File: src/rtl/reg_file_2w_sb.sv
// Dual-write, dual-read register file with optional write-to-read bypass,
// optional hardwired zero register and a per-register busy scoreboard.
module reg_file_2w_sb #(
   parameter int DATA_WIDTH = 32,
   parameter int ADDR_WIDTH = 5,
   parameter int BYPASS     = 1,
   parameter int ZERO_REG   = 1
) (
   input  logic                  clock,
   input  logic                  reset,
   input  logic                  we0_in,
   input  logic [ADDR_WIDTH-1:0] waddr0_in,
   input  logic [DATA_WIDTH-1:0] wdata0_in,
   input  logic                  we1_in,
   input  logic [ADDR_WIDTH-1:0] waddr1_in,
   input  logic [DATA_WIDTH-1:0] wdata1_in,
   input  logic [ADDR_WIDTH-1:0] raddr1_in,
   input  logic [ADDR_WIDTH-1:0] raddr2_in,
   output logic [DATA_WIDTH-1:0] rdata1_out,
   output logic [DATA_WIDTH-1:0] rdata2_out,
   input  logic                  busy_set_in,
   input  logic [ADDR_WIDTH-1:0] busy_addr_in,
   output logic                  busy1_out,
   output logic                  busy2_out,
   output logic                  wconflict_out
);

   localparam int DEPTH = 2 ** ADDR_WIDTH;

   logic [DATA_WIDTH-1:0] mem_q [DEPTH];
   logic [DATA_WIDTH-1:0] mem_d [DEPTH];
   logic [DEPTH-1:0]      busy_q;
   logic [DEPTH-1:0]      busy_d;
   logic                  wconflict_q;
   logic                  wconflict_d;

   logic we0_ok;
   logic we1_ok;
   logic bset_ok;

   // With a hardwired zero register, anything aimed at address 0 is dropped here.
   always_comb begin
      we0_ok      = we0_in;
      we1_ok      = we1_in;
      bset_ok     = busy_set_in;
      if (ZERO_REG != 0) begin
         if (waddr0_in == '0)    we0_ok  = 1'b0;
         if (waddr1_in == '0)    we1_ok  = 1'b0;
         if (busy_addr_in == '0) bset_ok = 1'b0;
      end
      wconflict_d = we0_ok && we1_ok && (waddr0_in == waddr1_in);
   end

   // Per-entry decode: port 1 has priority over port 0, and a busy set beats
   // the writeback clear because it marks a newer producer.
   always_comb begin
      for (int i = 0; i < DEPTH; i++) begin
         logic hit0;
         logic hit1;
         logic hits;
         hit0 = we0_ok  && (waddr0_in    == ADDR_WIDTH'(i));
         hit1 = we1_ok  && (waddr1_in    == ADDR_WIDTH'(i));
         hits = bset_ok && (busy_addr_in == ADDR_WIDTH'(i));
         if (hit1)      mem_d[i] = wdata1_in;
         else if (hit0) mem_d[i] = wdata0_in;
         else           mem_d[i] = mem_q[i];
         busy_d[i] = hits | (busy_q[i] & ~(hit0 | hit1));
      end
   end

   always_ff @(posedge clock or negedge reset) begin
      if (!reset) begin
         for (int i = 0; i < DEPTH; i++) mem_q[i] <= '0;
         busy_q      <= '0;
         wconflict_q <= 1'b0;
      end else begin
         for (int i = 0; i < DEPTH; i++) mem_q[i] <= mem_d[i];
         busy_q      <= busy_d;
         wconflict_q <= wconflict_d;
      end
   end

   assign wconflict_out = wconflict_q;

   // Two identical read ports; the later assignments in the block win, so the
   // zero rule outranks port 1 bypass, which outranks port 0 bypass.
   for (genvar gi = 0; gi < 2; gi++) begin : g_rd
      logic [ADDR_WIDTH-1:0] ra;
      logic [DATA_WIDTH-1:0] rd;
      logic                  bz;

      assign ra = (gi == 0) ? raddr1_in : raddr2_in;

      always_comb begin
         rd = mem_q[ra];
         bz = busy_q[ra];
         if (BYPASS != 0) begin
            if (we0_in && (waddr0_in == ra)) begin
               rd = wdata0_in;
               bz = 1'b0;
            end
            if (we1_in && (waddr1_in == ra)) begin
               rd = wdata1_in;
               bz = 1'b0;
            end
         end
         if ((ZERO_REG != 0) && (ra == '0)) begin
            rd = '0;
            bz = 1'b0;
         end
      end
   end

   assign rdata1_out = g_rd[0].rd;
   assign rdata2_out = g_rd[1].rd;
   assign busy1_out  = g_rd[0].bz;
   assign busy2_out  = g_rd[1].bz;

endmodule

File: config.mk
export PLATFORM = asap7
export DESIGN_NAME = reg_file_2w_sb
export DESIGN_NICKNAME = d
export VERILOG_FILES = /design/src/rtl/reg_file_2w_sb.sv
export SDC_FILE = /design/constraint.sdc
export NUM_CORES = 2
export LEC_CHECK = 0
export BUFFER_PORTS_ARGS = -buffer_cell BUFx2_ASAP7_75t_R
export CORE_MARGIN = 1.2
export CORE_UTILIZATION = 29
export CORNER = WC
export CTS_BUF_LIST = BUFx16f_ASAP7_75t_R
export CTS_CLUSTER_SIZE = 24
export DETAILED_ROUTE_END_ITERATION = 8
export SLEW_MARGIN = 20
export SYNTH_ARGS = -nofsm -noshare
export SYNTH_HDL_FRONTEND = slang
export SYNTH_SLANG_ARGS = --single-unit
File: constraint.sdc
# times in ps, capacitances in fF
create_clock -name clock -period 680 [get_ports clock]
set_input_delay 136 -clock clock [delete_from_list [all_inputs] [get_ports clock]]
set_output_delay 136 -clock clock [all_outputs]
set_load 0.5 [all_outputs]
---- Word-level counts from Yosys, hierarchy flattened ----
Cells that the tools add are included.
storage, ports and cells
  bits in registers ....................... 1057
  latch bits .............................. 0
  bits in writable memories ............... 0
  memory bits (read-only) ................. 0
  input bits .............................. 94
  output and inout port bits .............. 67
  logic and storage cells ................. 494
  memories ................................ 0
cells by class
  add/subtract/negate cells ............... 0
  multiply operators ...................... 0
  divide/modulo/power cells ............... 0
  order comparisons ....................... 4
  equal/unequal tests ..................... 98
  shift-type cells ........................ 0
  multiplexer cells ....................... 89
  bitwise logic cells ..................... 130
  reductions and logical operators ........ 139
operators by type and width
  operator                                                     count
  2-to-1 mux 32 bit                                            74
  binary-select mux 32 bit (select 5 bit)                      2
  == test 5 bit (second input constant)                        48
  == test 5 x 4 -> 1 bit (second input constant)               24
  logical AND 1 bit                                            102
  OR 1 bit                                                     64
  nonzero test 2 bit                                           32
  == test 5 x 3 -> 1 bit (second input constant)               12
  AND 1 bit                                                    32
  NOT 1 bit                                                    32
  == test 5 x 2 -> 1 bit (second input constant)               6
  == test 5 bit                                                5
  logical NOT 5 bit                                            5
  == test 5 x 1 -> 1 bit (second input constant)               3
  greater-or-equal comparator 6 bit (second input constant)    2
  less-than comparator 5 x 6 -> 1 bit (second input constant)  2
  NOT 5 -> 6 bit                                               2
  2-to-1 mux 1 bit                                             11
  binary-select mux 1 bit (select 5 bit)                       2

---- Depth between registers and ports, before layout ----
  depth in word-level cells ............... 7
  mapped depth ............................ 11
  gate-level depth less buffers ........... 7

---- Worst setup path before layout ----
OpenSTA, ideal clock, no wires.
  path kind ............................... input to output
  start point ............................. input raddr1_in[1]
  end point ............................... output busy1_out
  arrival ................................. 507.9 ps
  data required time ...................... 544.0 ps
  setup slack ............................. 36.1 ps
  stages .................................. 9
  buffers on the path ..................... 4
  path through ............................ BUFx6f > BUFx12f > BUFx3 > BUFx2 > OA211x2 > OA21x2 > OR3x1 > OA211x2 > OA21x2
between the ends
  longest elaborated chain between the ends .. 5
  elaborated cells on any way between the ends .. 10
  classes of those cells .................. eq/ne (2); mux (5); reduce/logical (3)
RTL lines
  element                                                                             line    source
  from (decl)                                                                         17      input logic [ADDR_WIDTH-1:0] raddr1_in,
  binary-select mux 1 bit (select 5 bit) / == test 5 bit (equally long branches)      96, 98
  2-to-1 mux 1 bit (implied by the code) / logical AND 1 bit (equally long branches)  96, 98
  2-to-1 mux 1 bit                                                                    98      if (we0_in && (waddr0_in == ra)) begin
  2-to-1 mux 1 bit                                                                    102     if (we1_in && (waddr1_in == ra)) begin
  2-to-1 mux 1 bit *                                                                  107     if ((ZERO_REG != 0) && (ra == '0)) begin
  to (decl)                                                                           23      output logic busy1_out,
Mark *: on every way between the ends. The rest lies on a longest branch, timed or not. The select of a mux whose other input is x is not followed.

---- Worst setup path after layout ----
  start point ............................. input raddr1_in[1]
  end point ............................... output rdata1_out[28]
between the ends
  longest elaborated chain between the ends .. 7
  elaborated cells on any way between the ends .. 12
  classes of those cells .................. eq/ne (2); mux (6); bitwise (1); reduce/logical (3)
RTL lines
  element                                               line  source
  NOT 5 -> 6 bit (implied by the code)                  95    rd = mem_q[ra];
  binary-select mux 32 bit (select 5 bit)               95
  2-to-1 mux 32 bit (implied by the code) (2 in a row)  95
  2-to-1 mux 32 bit                                     98
  2-to-1 mux 32 bit                                     102
  2-to-1 mux 32 bit *                                   107
  to (decl)                                             19    output logic [DATA_WIDTH-1:0] rdata1_out,
Marks and branches as above.

==> flow_metrics.tcl <==
set metrics [dict create \
    slew_violations 0 \
    cp-startpoint "raddr1_in[1]" \
    regArea_um2 388 \
    yosysSeqAreaShare 0.335 \
    finClkSkew_ps 0 \
    grt_pass1_wl_mm 67.1 \
    hold_viol_final 0 \
    die_x_um 65.6 \
    worst_slew_pin_slew_ps 256 \
    cts_root_buffer "BUFx16f" \
    min_path_type "in2async" \
    vias 110000 \
    gr-usage-all-layers 0.134 \
    critPathKind "in2out" \
    instances_no_fill 11100 \
    critPathMaxStageDelay_ps 73 \
    p_leak_uw 12.7 \
    drtIter0Drc 4915 \
    grt_max_degree 67 \
    reg2reg_depth 4 \
    r2r-end "mem_q[656]$_DFFE_PN0P_" \
    io_buffers 160 \
    critPathMaxFanout 7 \
    cts_made_buffers 67 \
    worstSkewPairLatency_ps 130 \
    drtPass1Iterations 8 \
    start_kind "input pin" \
    period_share 1.14 \
    grt_setup_unrepaired "yes" \
    fin_crit_ps 778 \
    nFillCells 18600 \
    synthesis.area_um2 1160 \
    fin_ws_ps -97.6 \
    postRouteAntennaNets 0 \
    gp_congestion 0.646 \
    m2_usage 0.286 \
    maxSlewHeadroom 0.200 \
    insertedDiodeCount 0 \
    crit_chain "BUFx16f -> BUFx12f -> BUFx6f -> INVx6 -> BUFx6f -> NAND2x1 -> OA211x2 -> OR3x1 -> AO33x2 -> OA21x2 -> AO221x2 -> BUFx3" \
    power.total_uw 5640 \
    wl_mm 51.4 \
    core_um2 3970 \
    critPathArrivalTime_ps 642 \
    htree_levels 3 \
    peakVddDrop_mv 2.31 \
    r2r_slack_ps 406 \
    synth-seq-cells 1024 \
    grt_pass1_vias 85100 \
    top_usage_layer "M2" \
    setup_viol 66 \
    placedCellCount 10800 \
    grt_util_m3 0.261 \
    path_depth 12 \
    mostFrequentLayoutCells "1,031 x NOR2x1, 1,024 x DFFASRHQNx1, 1,024 x TIEHIx1, 898 x NAND2x1, 874 x OA211x2" \
    timing.rr.start "mem_q[656]$_DFFE_PN0P_" \
    fmax_mhz 1290 \
    clock_path_buffers 3 \
    grt-ovfl-total 0 \
    synth_area_per_cell_um2 0.126 \
    netlist_instances 9230 \
    wl_per_cell_um 4.65 \
    io_pins 161 \
    crit_top_cell "BUFx6f" \
    layout_commonest_cell "NOR2x1" \
    crit_family "compound AO/OA/AOI/OAI gates" \
    use_m4 0.0636 \
    worstPathRequired_ps 544 \
    cts.sinks 1024 \
    die_h_um 65.6 \
    clk_pin_slew_worst_paths_ps 23 \
    start_util 0.292 \
    cts_tree "built" \
    hpwl_mm 33.3 \
    die_area_um2 4310 \
    worst_path_max_delay_cell "AO221x2" \
    powerDensity_nw_per_um2 4340 \
    layout-drive-gt1-share 0.311 \
    cp-end-kind "output port" \
    post-route-drc-count 0 \
    worst-path-buf-inv 6 \
    violations "setup timing" \
    ys_warn_count 1 \
    nNetsFinal 10400 \
    viasPerCell 9.97 \
    hold_slack_ps 32.9 \
    synthDistinctLibCells 32 \
    maxCapViolCount 0 \
    area_growth_syn_to_layout_pct 12.2 \
    status "finished with violations" \
    rows 233 \
    multi_input_area_um2 654 \
]
## flip-flops by register name, summed over array words and instances (netlist names)
signal and cells:
mem_q 992, busy_q 31, wconflict_out 1
## worst max-delay path by stage
stage / to / slack, ps
5_1_grt: rdata1_out[28] / -96
4_1_cts: rdata1_out[14] / -88
6_report: rdata1_out[28] / -98
2_1_floorplan: busy1_out / 36
3_3_place_gp: rdata1_out[31] / -168
3_5_place_dp: rdata1_out[31] / -167
## final cells by class
cell class                 count  area share
tap                          701      0.0157
clock buffer                  69      0.0170
multi-input combinational   6386       0.502
tie                         1024      0.0344
inverter                     631      0.0219
timing repair buffer        1160       0.106
clock inverter                53     0.00327
sequential                  1024       0.298
timing repair inverter         7     0.00101
## power breakdown
| group | switching, uW | total [uW] | internal, uW |
|---|---|---|---|
| logic | 929 | 2230 | 1290 |
| registers | 420 | 2270 | 1840 |
| clock network | 581 | 1150 | 568 |
## per-layer routing
metal	routed length (um)	up-vias
M4	9970	1581
M5	2990	93
M2	14600	61100
M1	-	34200
M3	23400	13200
M6	205	21
M7	114	-
## metrics by stage
stage	util	setup TNS [ps]	worst slack [ps]	area [um^2]
after floorplan	-	0	36.1	1200
after global placement	0.310	-7037	-168	1230
after detailed placement	0.310	-7001	-167	1230
after CTS	0.326	-4279	-88.3	1290
after global routing	0.327	-5093	-96.0	1300
final	0.327	-4828	-97.6	1300
## Yosys cell counts
master       count  area share
OA22x2          13      0.0016
INVx2            2     0.00010
BUFx2         1061       0.067
BUFx12f          6      0.0014
OAI21x1         14      0.0014
XNOR2x2         22      0.0030
AND4x1          13      0.0011
NAND2x1        900       0.068
AO21x1         849       0.064
AND3x1         415       0.031
NAND3x1          1     0.00014
OR5x1            3     0.00030
OAI22x1         12      0.0015
OR3x1          384       0.029
AND2x2         105      0.0079
OA211x2        874       0.088
BUFx6f          43      0.0054
BUFx3           72      0.0054
INVx3            1    0.000063
BUFx4f           6     0.00060
NOR2x1        1034       0.078
OR4x1           26      0.0023
AO33x2          76      0.0096
OR2x2           42      0.0032
TIEHIx1          1    0.000038
AOI211x1        26      0.0039
INVx1          628       0.024
AO32x1          57      0.0057
OA21x2         761       0.067
AND5x1           6     0.00060
DFFASRHQNx1   1024        0.33
AO221x1        753       0.095
## cells by family (layout without fill, tap and decap cells)
group	Yosys count	in the layout	synth area share
buffers and inverters	1819	1920	0.103
other	1	1024	0.0000377
AO/OA/AOI/OAI	3435	3435	0.337
XOR/XNOR	22	22	0.00304
flip-flops	1024	1024	0.335
AND/OR/NAND/NOR	2929	2929	0.222
## what timing repair did
action	in CTS	in global routing
setup buffers	85	25
pin swaps	81	102
hold buffers	1	0
setup endpoints to repair	66	66
resized for setup	492	76
cloned	51	12
hold endpoints to repair	2	0
Power figures use the tool's default switching activity.
